===== config.mk =====
export PLATFORM = asap7
export DESIGN_NAME = ex_mem_stage
export DESIGN_NICKNAME = d
export VERILOG_FILES = /design/src/rtl/ex_mem_stage.sv
export SDC_FILE = /design/constraint.sdc
export NUM_CORES = 1
export LEC_CHECK = 0
export BUFFER_PORTS_ARGS = -buffer_cell BUFx2_ASAP7_75t_R
export CAP_MARGIN = 20
export CORE_MARGIN = 1.2
export CORE_UTILIZATION = 53
export CORNER = TC
export DETAILED_ROUTE_END_ITERATION = 12
export PLACE_DENSITY_LB_ADDON = 0.08
export RECOVER_POWER = 25
export SLEW_MARGIN = 20
export SYNTH_ARGS = -nofsm -noshare
export SYNTH_HDL_FRONTEND = slang
export SYNTH_SLANG_ARGS = --single-unit

===== constraint.sdc =====
# times in ps, capacitances in fF
create_clock -name clk -period 325 [get_ports clk]
set_input_delay 48.75 -clock clk [delete_from_list [all_inputs] [get_ports clk]]
set_output_delay 48.75 -clock clk [all_outputs]
set_load 1 [all_outputs]

===== src/rtl/ex_mem_stage.sv =====
// rtl/ex_mem_stage.sv - execute-to-memory pipeline stage
// Resolves branches, runs load/store on the data-memory req/ack port and registers WB results.
module ex_mem_stage (
    input  logic        clk,
    input  logic        reset,
    input  logic        ex_valid,
    output logic        ex_ready,
    input  logic        flush,
    input  logic [31:0] ex_result,
    input  logic        ex_zero,
    input  logic [31:0] ex_store_data,
    input  logic [2:0]  ex_funct3,
    input  logic [4:0]  ex_rd,
    input  logic        ex_reg_write,
    input  logic        ex_mem_read,
    input  logic        ex_mem_write,
    input  logic        ex_branch,
    input  logic [31:0] ex_branch_target,
    output logic        branch_taken,
    output logic [31:0] branch_target,
    output logic        dmem_req,
    output logic        dmem_we,
    output logic [31:0] dmem_addr,
    output logic [31:0] dmem_wdata,
    output logic [3:0]  dmem_wstrb,
    input  logic        dmem_ack,
    input  logic [31:0] dmem_rdata,
    output logic        wb_valid,
    output logic        wb_reg_write,
    output logic [4:0]  wb_rd,
    output logic [31:0] wb_data,
    output logic        misalign_fault
);

    typedef enum logic {
        IDLE,
        MEM_WAIT
    } state_t;

    localparam logic [1:0] SZ_BYTE = 2'd0;
    localparam logic [1:0] SZ_HALF = 2'd1;
    localparam logic [1:0] SZ_WORD = 2'd2;

    state_t      state_q, state_d;
    logic        dmem_req_q, dmem_req_d;
    logic        dmem_we_q, dmem_we_d;
    logic [31:0] dmem_addr_q, dmem_addr_d;
    logic [31:0] dmem_wdata_q, dmem_wdata_d;
    logic [3:0]  dmem_wstrb_q, dmem_wstrb_d;
    logic [1:0]  size_q, size_d;
    logic        unsigned_q, unsigned_d;
    logic [1:0]  lane_q, lane_d;
    logic [4:0]  mem_rd_q, mem_rd_d;
    logic        mem_rw_q, mem_rw_d;
    logic        wb_valid_q, wb_valid_d;
    logic        wb_reg_write_q, wb_reg_write_d;
    logic [4:0]  wb_rd_q, wb_rd_d;
    logic [31:0] wb_data_q, wb_data_d;
    logic        branch_taken_q, branch_taken_d;
    logic [31:0] branch_target_q, branch_target_d;
    logic        misalign_fault_q, misalign_fault_d;

    logic        accept;
    logic        is_mem;
    logic [1:0]  ex_size;
    logic [1:0]  ex_lane;
    logic        misaligned;
    logic [3:0]  st_strb;
    logic [31:0] st_data;
    logic [31:0] rdata_shifted;
    logic [31:0] load_data;

    assign ex_ready = (state_q == IDLE);
    assign accept   = ex_valid & ex_ready & ~flush;
    assign is_mem   = ex_mem_read | ex_mem_write;
    assign ex_lane  = ex_result[1:0];

    // Reserved funct3 encodings fall through to word size.
    always_comb begin
        ex_size = SZ_WORD;
        case (ex_funct3)
            3'b000, 3'b100: ex_size = SZ_BYTE;
            3'b001, 3'b101: ex_size = SZ_HALF;
            default:        ex_size = SZ_WORD;
        endcase
    end

    assign misaligned = ((ex_size == SZ_HALF) & ex_lane[0]) |
                        ((ex_size == SZ_WORD) & (ex_lane != 2'b00));

    always_comb begin
        st_strb = 4'b1111;
        st_data = ex_store_data;
        case (ex_size)
            SZ_BYTE: begin
                st_strb = 4'b0001 << ex_lane;
                st_data = {4{ex_store_data[7:0]}};
            end
            SZ_HALF: begin
                st_strb = 4'b0011 << ex_lane;
                st_data = {2{ex_store_data[15:0]}};
            end
            default: begin
                st_strb = 4'b1111;
                st_data = ex_store_data;
            end
        endcase
    end

    // Aligned accesses guarantee the selected lane lands at bit 0 after this shift.
    assign rdata_shifted = dmem_rdata >> {lane_q, 3'b000};

    always_comb begin
        load_data = rdata_shifted;
        case (size_q)
            SZ_BYTE: load_data = unsigned_q ? {24'h0, rdata_shifted[7:0]}
                                            : {{24{rdata_shifted[7]}}, rdata_shifted[7:0]};
            SZ_HALF: load_data = unsigned_q ? {16'h0, rdata_shifted[15:0]}
                                            : {{16{rdata_shifted[15]}}, rdata_shifted[15:0]};
            default: load_data = rdata_shifted;
        endcase
    end

    always_comb begin
        state_d          = state_q;
        dmem_req_d       = dmem_req_q;
        dmem_we_d        = dmem_we_q;
        dmem_addr_d      = dmem_addr_q;
        dmem_wdata_d     = dmem_wdata_q;
        dmem_wstrb_d     = dmem_wstrb_q;
        size_d           = size_q;
        unsigned_d       = unsigned_q;
        lane_d           = lane_q;
        mem_rd_d         = mem_rd_q;
        mem_rw_d         = mem_rw_q;
        wb_valid_d       = 1'b0;
        wb_reg_write_d   = wb_reg_write_q;
        wb_rd_d          = wb_rd_q;
        wb_data_d        = wb_data_q;
        branch_taken_d   = 1'b0;
        branch_target_d  = branch_target_q;
        misalign_fault_d = 1'b0;

        case (state_q)
            IDLE: begin
                if (accept) begin
                    if (is_mem && misaligned) begin
                        wb_valid_d       = 1'b1;
                        wb_reg_write_d   = 1'b0;
                        wb_rd_d          = ex_rd;
                        wb_data_d        = ex_result;
                        misalign_fault_d = 1'b1;
                    end else if (is_mem) begin
                        state_d      = MEM_WAIT;
                        dmem_req_d   = 1'b1;
                        dmem_we_d    = ex_mem_write;
                        dmem_addr_d  = {ex_result[31:2], 2'b00};
                        dmem_wdata_d = ex_mem_write ? st_data : 32'h0;
                        dmem_wstrb_d = ex_mem_write ? st_strb : 4'b0000;
                        size_d       = ex_size;
                        unsigned_d   = ex_funct3[2];
                        lane_d       = ex_lane;
                        mem_rd_d     = ex_rd;
                        mem_rw_d     = ~ex_mem_write & ex_reg_write & (ex_rd != 5'd0);
                    end else begin
                        wb_valid_d     = 1'b1;
                        wb_rd_d        = ex_rd;
                        wb_data_d      = ex_result;
                        wb_reg_write_d = ex_reg_write & (ex_rd != 5'd0) & ~ex_branch;
                        if (ex_branch && ex_zero) begin
                            branch_taken_d  = 1'b1;
                            branch_target_d = ex_branch_target;
                        end
                    end
                end
            end
            MEM_WAIT: begin
                if (dmem_ack) begin
                    state_d        = IDLE;
                    dmem_req_d     = 1'b0;
                    wb_valid_d     = 1'b1;
                    wb_rd_d        = mem_rd_q;
                    wb_reg_write_d = mem_rw_q;
                    wb_data_d      = dmem_we_q ? 32'h0 : load_data;
                end
            end
            default: state_d = IDLE;
        endcase
    end

    always_ff @(posedge clk) begin
        if (reset) begin
            state_q          <= IDLE;
            dmem_req_q       <= 1'b0;
            dmem_we_q        <= 1'b0;
            dmem_addr_q      <= 32'h0;
            dmem_wdata_q     <= 32'h0;
            dmem_wstrb_q     <= 4'b0000;
            size_q           <= SZ_BYTE;
            unsigned_q       <= 1'b0;
            lane_q           <= 2'b00;
            mem_rd_q         <= 5'd0;
            mem_rw_q         <= 1'b0;
            wb_valid_q       <= 1'b0;
            wb_reg_write_q   <= 1'b0;
            wb_rd_q          <= 5'd0;
            wb_data_q        <= 32'h0;
            branch_taken_q   <= 1'b0;
            branch_target_q  <= 32'h0;
            misalign_fault_q <= 1'b0;
        end else begin
            state_q          <= state_d;
            dmem_req_q       <= dmem_req_d;
            dmem_we_q        <= dmem_we_d;
            dmem_addr_q      <= dmem_addr_d;
            dmem_wdata_q     <= dmem_wdata_d;
            dmem_wstrb_q     <= dmem_wstrb_d;
            size_q           <= size_d;
            unsigned_q       <= unsigned_d;
            lane_q           <= lane_d;
            mem_rd_q         <= mem_rd_d;
            mem_rw_q         <= mem_rw_d;
            wb_valid_q       <= wb_valid_d;
            wb_reg_write_q   <= wb_reg_write_d;
            wb_rd_q          <= wb_rd_d;
            wb_data_q        <= wb_data_d;
            branch_taken_q   <= branch_taken_d;
            branch_target_q  <= branch_target_d;
            misalign_fault_q <= misalign_fault_d;
        end
    end

    assign dmem_req       = dmem_req_q;
    assign dmem_we        = dmem_we_q;
    assign dmem_addr      = dmem_addr_q;
    assign dmem_wdata     = dmem_wdata_q;
    assign dmem_wstrb     = dmem_wstrb_q;
    assign wb_valid       = wb_valid_q;
    assign wb_reg_write   = wb_reg_write_q;
    assign wb_rd          = wb_rd_q;
    assign wb_data        = wb_data_q;
    assign branch_taken   = branch_taken_q;
    assign branch_target  = branch_target_q;
    assign misalign_fault = misalign_fault_q;

endmodule

==> impl_metrics.json, run 1 <==
{
  "htreeDepth": 4,
  "wl_m2_um": 1210,
  "r2r_cells": 6,
  "synth.top_cell.area_share": 0.388,
  "dr.pass1.iters": 4,
  "synth.largest_area_cell": "DFFHQNx1",
  "core_um2": 214,
  "die_area_um2": 293,
  "m3_length_um": 1350,
  "die_w_um": 17.1,
  "gr-usage-all-layers": 0.122,
  "cp-startpoint": "state_q$_SDFF_PP0_",
  "cp-start-kind": "flop",
  "outcome": "finished, final reports clean",
  "worst-path-max-fanout": 35,
  "yosysWarnings": 1,
  "routed_wirelength_um": 3040,
  "wl_m4_um": 314,
  "port_buffers": 287,
  "gp_congestion": 0.593,
  "required_ps": 276,
  "final_nets": 1375,
  "clk_latency_ps": 84,
  "yosys-top-cells-area": "DFFHQNx1, OA211x2, AO21x1, INVx1, AND2x2",
  "drtIter0Drc": 225,
  "r2r_start": "state_q$_SDFF_PP0_",
  "path_class": "reg -> out",
  "async_reset_ff_frac": 0,
  "synth_seq_cells": 153,
  "cts.sinks": 153,
  "p_leak_nw": 140,
  "multi_input_area_um2": 55.6,
  "max_slew_margin": 0.576,
  "holdBufCountCts": 47,
  "min_period_over_period": 0.927,
  "grt-ovfl-total": 0,
  "synthCells": 928,
  "die_h_um": 17.1,
  "tns_ps": 0,
  "antenna_cells": 0,
  "cts_setup_buffers": 0,
  "max_cap_viol_count": 0,
  "critPathCaptureType": "primary output",
  "synth_top_flop_cell": "DFFHQNx1",
  "setup-violations-final": 0,
  "route.detailed.drc": 0,
  "period_needed_ps": 301,
  "vdd_drop_max_v": 0.00546,
  "cts_buffers": 17,
  "start_util": 0.537,
  "wl_per_cell_um": 2.25,
  "rows": 54,
  "critical_path.endpoint": "ex_ready",
  "p_per_area_mw_per_mm2": 9860,
  "drtAntennaViolNets": 0,
  "finalMaxSlewViolations": 0,
  "cts_tree": "done",
  "final_hold_viol_count": 0,
  "yosys-top-cells-count": "INVx1, DFFHQNx1, OA211x2",
  "cts_max_path_buffers": 2,
  "drive_above_1_share": 0.541,
  "rrSetupSlack_ps": 27,
  "yosysSeqAreaShare": 0.388,
  "fmax_ghz": 3.32,
  "synth_area_um2": 115,
  "min_path_type": "in -> reg",
  "reg2reg_to": "dmem_addr[19]$_SDFFE_PP0P_",
  "num_vias": 9712,
  "routed_via_density": 7.19,
  "grt_first_pass_wirelength_um": 4700,
  "regArea_um2": 44.6,
  "syn_avg_cell_area_um2": 0.124,
  "root_buffer": "BUFx4",
  "rsz0062_at_grt": "no",
  "path_clk_slew_ps": 20,
  "worst-endpoint-arrival_ps": 253,
  "worstMarginPinSlew_ps": 136,
  "grt_pass1_vias": 8793,
  "syn2layout_area_growth_pct": 26.3,
  "dpl.hpwl_um": 2240,
  "post_cts_resized": 0,
  "fillers": 1235,
  "hp-start": "ex_store_data[5]",
  "synth_cell_type_count": 32,
  "grt_max_degree": 109,
  "finalClockSkew_ps": 5.07,
  "io_pins": 290,
  "synth.most_common_cell": "INVx1",
  "final_core_util": 0.679
}
-- registers in the layout, indices dropped and copies added, names as in the netlist, 2 cells and up --
signal / cells
wb_rd: 5
branch_target: 32
dmem_wdata: 32
wb_data: 32
dmem_addr: 30
mem_rd_q: 5
size_q: 2
dmem_wstrb: 4
lane_q: 2
-- layout by cell type, fill, tap and decap left out, types with 2 or more instances in the layout --
master and n:
NOR2x1 7, AO22x1 17, OR2x2 34, AO221x1 8, OA21x2 37, BUFx10 17, TIELOx1 2, BUFx2 335
AOI22x1 2, INVx3 3, BUFx24 2, AND2x2 65, INVx1 175, AND3x2 2, AOI21x1 17, AO211x2 2
OAI22x1 8, BUFx6f 6, AOI221x1 8, BUFx3 19, INVx8 2, AO32x1 8, AOI211x1 3, AND3x1 10
NAND2x1 35, OR3x1 4, DFFHQNx1 153, OA31x2 16, OA211x2 121, AO21x1 107, AND4x1 4, CKINVDCx5p33 5
-- worst min path at each step --
stage / to / slack [ps] / depth (start not counted)
6_report: dmem_wdata[5]$_SDFFE_PP0P_ / 6 / 3
5_1_grt: dmem_wdata[5]$_SDFFE_PP0P_ / 4 / 3
4_1_cts: dmem_wdata[5]$_SDFFE_PP0P_ / 4 / 3
3_5_place_dp: wb_reg_write$_SDFFE_PP0P_ / 60 / 1
3_3_place_gp: wb_reg_write$_SDFFE_PP0P_ / 59 / 1
2_1_floorplan: wb_reg_write$_SDFFE_PP0P_ / 56 / 1
-- cell type report --
| class | instances | share of cell area |
|---|---|---|
| multi-input cells | 518 | 0.383 |
| flip-flops and latches | 153 | 0.307 |
| repair buffers | 360 | 0.186 |
| inverters | 177 | 0.0538 |
| clock buffers | 20 | 0.0306 |
| well taps | 108 | 0.0217 |
| clock inverters | 12 | 0.0180 |
| tie cells | 2 | 0.000602 |
-- routing by layer --
metal	track usage	part of all wire	vias to the layer above
M6	0	0	0
M3	0.224	0.44	719
M2	0.296	0.40	5073
M1	-	-	3739
M5	0.0432	0.055	0
M7	0	0	-
M4	0.0367	0.10	181
-- report_power, final --
part           internal, W  switching (W)  leakage (nW)
combinational     0.000133       0.000121          97.8
clock             0.000315       0.000258          8.50
sequential        0.000595      0.0000104          33.9
-- per-stage QoR --
| step | cell area (µm²) | hold WS [ps] | instances | setup WS (ps) | total power [W] |
|---|---|---|---|---|---|
| 4_1_cts | 145 | 4.38 | 1350 | 25.1 | 0.00144 |
| 3_3_place_gp | 135 | 58.7 | 1271 | 24.7 | 0.000870 |
| 2_1_floorplan | 115 | 56.4 | 929 | 54.9 | 0.000793 |
| 3_5_place_dp | 135 | 60.3 | 1271 | 24.0 | 0.000870 |
| 5_1_grt | 145 | 3.70 | 1350 | 13.8 | 0.00147 |
| 6_report | 145 | 5.87 | 1350 | 23.6 | 0.00143 |
-- kinds of logic (layout without fill, tap and decap cells) --
family	Yosys count	after routing	share of synthesized area
AO/OA/AOI/OAI	355	355	0.359
AND/OR/NAND/NOR	163	163	0.125
other	1	2	0.000380
flip-flops	153	153	0.388
buffers and inverters	256	569	0.128
-- critical path, stage by stage (launching register included) --
cell	delay [ps]
DFFHQNx1	68
BUFx3	58
BUFx2	36
(Power assumes the default switching activity.)
==> run 2, diff against run 1 <==
Settings changed: ABC_AREA from default to 1, CORE_UTILIZATION 53 to 54.
==> run 2 against run 1 <==
Compared with the run above:
- cell count increased by 16%
- highest routed layer unchanged
- count of clock-buffer cells in the layout is 3 higher
- synthesized cell count rose by 17%
- core utilization increased by 2.3 points
- critical path type is now reg -> reg
- largest power group is now the clock network
- via count grew 4.6%
- global-route usage is 0.65 points lower
- sequential share of layout area down 3.1 points
- die area rose by 6.6%
==> impl_metrics.json, run 2 <==
{
  "p_leak_nw": 150,
  "final_common_cell": "BUFx2",
  "port_buffers": 287,
  "num_vias": 10154,
  "vdd_drop_max_v": 0.00402,
  "r2r_start": "lane_q[0]$_SDFFE_PP0P_",
  "required_ps": 401,
  "worstMarginPinSlew_ps": 155,
  "max_slew_margin": 0.516,
  "fmax_ghz": 3.20,
  "tns_ps": 0,
  "core_um2": 230,
  "hp-start": "ex_store_data[25]",
  "routed_wirelength_um": 3030,
  "synth_cell_type_count": 25,
  "yosys-top-cells-area": "DFFHQNx1, AOI21x1, OAI21x1, NAND2x1, OA21x2",
  "root_buffer": "BUFx4",
  "cp-start-kind": "flop",
  "rsz0062_at_grt": "no",
  "yosysSeqAreaShare": 0.353,
  "cts_setup_buffers": 0,
  "die_h_um": 17.7,
  "grt_pass1_vias": 9333,
  "final_hold_viol_count": 0,
  "grt_first_pass_wirelength_um": 4760,
  "drive_above_1_share": 0.401,
  "worst-endpoint-arrival_ps": 389,
  "power_frac_seq": 0.398,
  "stdcell_count": 1563,
  "syn_avg_cell_area_um2": 0.116,
  "setup-violations-final": 0,
  "clk_latency_ps": 84,
  "routed_via_density": 6.50,
  "max_cap_viol_count": 0,
  "gp_congestion": 0.560,
  "rrSetupSlack_ps": 12,
  "antenna_cells": 0,
  "path_class": "reg -> reg",
  "final_nets": 1584,
  "synth_seq_cells": 153,
  "yosys-top-cells-count": "INVx1, AOI21x1, DFFHQNx1",
  "cts_tree": "done",
  "async_reset_ff_frac": 0,
  "synth.largest_area_cell": "DFFHQNx1",
  "io_pins": 290,
  "die_w_um": 17.7,
  "critPathCaptureType": "flop",
  "min_period_over_period": 0.963,
  "dp.cells": 1434,
  "post_cts_resized": 0,
  "drtAntennaViolNets": 0,
  "drtIter0Drc": 135,
  "path_clk_slew_ps": 20,
  "cts_max_path_buffers": 2,
  "finalMaxSlewViolations": 0,
  "dpl.hpwl_um": 2310,
  "min_path_type": "in -> reg",
  "dr.pass1.iters": 5,
  "p_per_area_mw_per_mm2": 9450,
  "cts.sinks": 153,
  "cp-startpoint": "lane_q[0]$_SDFFE_PP0P_",
  "synth.top_cell.area_share": 0.353,
  "cts_buffers": 17,
  "synth_area_um2": 126,
  "synth_top_flop_cell": "DFFHQNx1",
  "route.detailed.drc": 0,
  "critical_path.endpoint": "wb_data[23]$_SDFFE_PP0P_",
  "synthCells": 1086,
  "htreeDepth": 4,
  "final_cell_mix": "BUFx2, INVx1, AOI21x1, DFFHQNx1, NAND2x1",
  "switchingPower_w": 0.000430,
  "yosysWarnings": 1,
  "wl_per_cell_um": 1.94,
  "syn2layout_area_growth_pct": 28.0,
  "grt_max_degree": 64,
  "gr-usage-all-layers": 0.116,
  "die_area_um2": 313,
  "reg2reg_to": "wb_data[23]$_SDFFE_PP0P_",
  "r2r_cells": 6,
  "holdBufCountCts": 89,
  "synth.most_common_cell": "INVx1",
  "clock_power_share": 0.407,
  "intPower_w": 0.00110,
  "finalClockSkew_ps": 5.37,
  "rows": 56,
  "outcome": "finished, final reports clean",
  "comb_power_share": 0.195,
  "period_needed_ps": 313,
  "start_util": 0.548,
  "swShare": 0.281,
  "worst-path-max-fanout": 39,
  "grt-ovfl-total": 0
}
==> run 2: area by class of cell <==
| cell class | count | area (µm²) |
|---|---|---|
| Tap cell | 112 | 3.27 |
| Multi-Input combinational cell | 628 | 65.3 |
| Inverter | 224 | 9.97 |
| Timing Repair Buffer | 412 | 31.2 |
| Fill cell | 1303 | 68.7 |
| Tie cell | 2 | 0.0875 |
| Sequential cell | 153 | 44.7 |
| Clock buffer | 23 | 5.39 |
| Clock inverter | 9 | 1.60 |
==> run 2: cells by family (layout without fill, tap and decap cells) <==
group	after synthesis	after routing	share of synthesized area
buffers and inverters	304	668	0.129
AO/OA/AOI/OAI	417	417	0.370
AND/OR/NAND/NOR	211	211	0.148
flip-flops	153	153	0.353
other	1	2	0.000347
==> run 2: worst min path at each step <==
stage,endpoint,slack (ps),depth (start not counted)
2_1_floorplan,mem_rd_q[0]$_SDFFE_PP0P_,51,1
3_3_place_gp,branch_target[8]$_SDFFE_PP0P_,52,1
3_5_place_dp,mem_rd_q[0]$_SDFFE_PP0P_,53,1
4_1_cts,branch_target[25]$_SDFFE_PP0P_,0.03,4
5_1_grt,branch_target[2]$_SDFFE_PP0P_,0.006,4
6_report,dmem_wdata[25]$_SDFFE_PP0P_,2,5
==> run 2: power by group through the flow <==
stage / combinational [W] / sequential (W) / clock, W
6_report: 0.000297 / 0.000608 / 0.000622
5_1_grt: 0.000313 / 0.000608 / 0.000640
4_1_cts: 0.000297 / 0.000608 / 0.000625
3_5_place_dp: 0.000278 / 0.000627 / 0
3_3_place_gp: 0.000277 / 0.000627 / 0
2_1_floorplan: 0.000199 / 0.000625 / 0
==> run 2: layer usage <==
metal | GRT usage | routed length (µm) | vias up
M6 | 0 | 0 | 0
M5 | 0.0398 | 154 | 0
M1 | - | - | 4105
M3 | 0.208 | 1340 | 626
M2 | 0.282 | 1210 | 5262
M4 | 0.0401 | 320 | 161
M7 | 0 | 0 | -
==> run 2: stage by stage <==
| step | area (µm²) | util | setup WS, ps | total power (W) | hold WS [ps] |
|---|---|---|---|---|---|
| 2_1_floorplan | 126 | - | 46.5 | 0.000824 | 51.1 |
| 3_3_place_gp | 147 | 0.640 | 35.4 | 0.000904 | 52.3 |
| 3_5_place_dp | 147 | 0.640 | 31.1 | 0.000905 | 52.9 |
| 4_1_cts | 161 | 0.699 | 25.6 | 0.00153 | 0.0288 |
| 5_1_grt | 162 | 0.701 | 4.83 | 0.00156 | 0.00596 |
| 6_report | 162 | 0.701 | 12.1 | 0.00153 | 1.61 |
==> run 2: worst max-delay path, stage by stage (launching register included) <==
cell	delay [ps]
DFFHQNx2	87
BUFx10	49
NAND2x1	31
NOR2x1	20
OA21x2	62
OAI21x1	29
AOI21x1	12
==> run 3, diff against run 2 <==
--- a/config.mk
+++ b/config.mk
@@ -7,3 +7,3 @@
 export LEC_CHECK = 0
-export ABC_AREA = 1
+export ABC_AREA = 0
 export BUFFER_PORTS_ARGS = -buffer_cell BUFx2_ASAP7_75t_R
@@ -11,3 +11,3 @@
 export CORE_MARGIN = 1.2
-export CORE_UTILIZATION = 54
+export CORE_UTILIZATION = 53
 export CORNER = TC
==> constraint.sdc (replaced) <==
# times in ps, capacitances in fF
create_clock -name clk -period 325 [get_ports clk]
set_input_delay 16.25 -clock clk [delete_from_list [all_inputs] [get_ports clk]]
set_output_delay 16.25 -clock clk [all_outputs]
set_load 1 [all_outputs]
==> run 3 against run 2 <==
Compared with the run above:
- register-to-register slack improved by 11 ps
- clock power fell by 1%
- die area fell by 6.2%
- largest cell class unchanged
- power fell by 0.46%
- critical path depth rose by 2
- largest power group unchanged
- worst setup slack improved by 11 ps
==> impl_metrics.json, run 3 (same netlist as run 1, synthesis figures left out) <==
{
  "dr.pass1.iters": 4,
  "cts_buffers": 17,
  "hold-worst-slack_ps": 1.62,
  "tns_ps": 0,
  "path_class": "reg -> reg",
  "finalClockSkew_ps": 5.04,
  "cp-start-kind": "flop",
  "vdd_drop_max_v": 0.00368,
  "io_pins": 290,
  "gr-usage-all-layers": 0.131,
  "die_h_um": 17.1,
  "pre_cts_ws_ps": 40.2,
  "final_hold_viol_count": 0,
  "worst-endpoint-arrival_ps": 372,
  "drive_above_1_share": 0.608,
  "grt_max_degree": 94,
  "fin_ws_ps": 23.5,
  "intPower_w": 0.00114,
  "p_leak_nw": 160,
  "root_buffer": "BUFx4",
  "htreeDepth": 4,
  "fmax_ghz": 3.32,
  "m3_length_um": 1510,
  "rsz0062_at_grt": "no",
  "comb_power_share": 0.195,
  "max_cap_viol_count": 0,
  "final_nets": 1588,
  "clock_power_share": 0.406,
  "final_common_cell": "BUFx2",
  "clk_latency_ps": 84,
  "power_frac_seq": 0.399,
  "finalMaxSlewViolations": 0,
  "final_cell_mix": "BUFx2, INVx1, DFFHQNx1, OA211x2, AO21x1",
  "period_needed_ps": 302,
  "grt-ovfl-total": 0,
  "grt_first_pass_wirelength_um": 5040,
  "routed_wirelength_um": 3270,
  "stdcell_count": 1563,
  "core_um2": 214,
  "routed_via_density": 6.87,
  "gp_congestion": 0.600,
  "start_util": 0.537,
  "min_path_type": "in -> reg",
  "max_slew_margin": 0.619,
  "wl_per_cell_um": 2.09,
  "worstMarginPinSlew_ps": 122,
  "rows": 54,
  "drtAntennaViolNets": 0,
  "swShare": 0.251,
  "cts_tree": "done",
  "antenna_cells": 0,
  "die_w_um": 17.1,
  "path_clk_slew_ps": 18,
  "port_buffers": 287,
  "min_period_over_period": 0.928,
  "switchingPower_w": 0.000381,
  "route.detailed.drc": 0,
  "dp.cells": 1268,
  "wl_m4_um": 352,
  "cts_max_path_buffers": 2,
  "die_area_um2": 293,
  "p_per_area_mw_per_mm2": 9430,
  "dpl.hpwl_um": 2220,
  "power_w": 0.00152,
  "cts.sinks": 153,
  "required_ps": 395,
  "setup-violations-final": 0,
  "grt_pass1_vias": 9931,
  "wl_m2_um": 1210,
  "critPathCaptureType": "flop",
  "outcome": "finished, final reports clean",
  "worst-path-max-fanout": 58,
  "num_vias": 10743,
  "drtIter0Drc": 295,
  "syn2layout_area_growth_pct": 40.1
}
run 3: cell types whose count changed in the layout (fill, tap and decap cells not counted), sizes merged, moves of 63 or more:
cell and delta:
NAND2 -101, OA21 -63, AO21 +80, AOI21 -159
OA211 +121, OAI21 -108, BUF +164
run 3: stage by stage:
step | util | instance area [µm²]
floorplan | - | 115
global placement | 0.630 | 135
detailed placement | 0.630 | 135
CTS | 0.747 | 160
global route | 0.752 | 161
finish | 0.752 | 161
run 3: metal layers:
layer | track usage | up-vias | part of all wire
M1 | - | 4165 | -
M2 | 0.302 | 5561 | 0.37
M3 | 0.249 | 806 | 0.46
M4 | 0.0337 | 207 | 0.11
M5 | 0.0547 | 2 | 0.061
M6 | 0 | 2 | 0
M7 | 0 | - | 0
run 3: final cells by class:
type / count / area, µm²
tie cells: 2 / 0.0875
inverters: 177 / 7.81
clock buffers: 26 / 5.69
flip-flops and latches: 153 / 44.6
fillers: 1101 / 53.0
multi-input cells: 518 / 55.6
clock inverters: 6 / 1.25
repair buffers: 573 / 42.9
well taps: 108 / 3.15
run 3: path summary, 6_finish.rpt:
path / startpoint / end / slack (ps) / depth (start not counted)
setup / recovery: state_q$_SDFF_PP0_ / mem_rw_q$_SDFFE_PP0P_ / 23 / 8
hold / removal: reset / wb_data[13]$_SDFFE_PP0P_ / 2 / 4
setup reg to reg: state_q$_SDFF_PP0_ / mem_rw_q$_SDFFE_PP0P_ / 23 / 8
hold reg to reg: wb_reg_write$_SDFFE_PP0P_ / wb_reg_write$_SDFFE_PP0P_ / 58 / 1
run 3: power by group through the flow:
stage | clock network [W] | registers, W | logic (W)
final | 0.000616 | 0.000607 | 0.000296
after global routing | 0.000634 | 0.000607 | 0.000311
after CTS | 0.000618 | 0.000608 | 0.000291
after detailed placement | 0 | 0.000626 | 0.000245
after global placement | 0 | 0.000626 | 0.000244
after floorplan | 0 | 0.000625 | 0.000169
run 3: repair_timing:
| action | in CTS | in global routing |
|---|---|---|
| hold buffers | 247 | 14 |
| endpoints found under the setup margin | 0 | 1 |
| gates resized for setup | 0 | 1 |
| hold endpoints to repair | 130 | 14 |
| setup buffers | 0 | 2 |
run 3: worst max-delay path, cell delays in order, from the launching register on:
cell and delay, ps:
DFFHQNx1 67, INVx4 11, OR3x1 31, OR3x1 33, BUFx8 42, OR3x1 40, BUFx2 20, AOI21x1 11
BUFx2 19
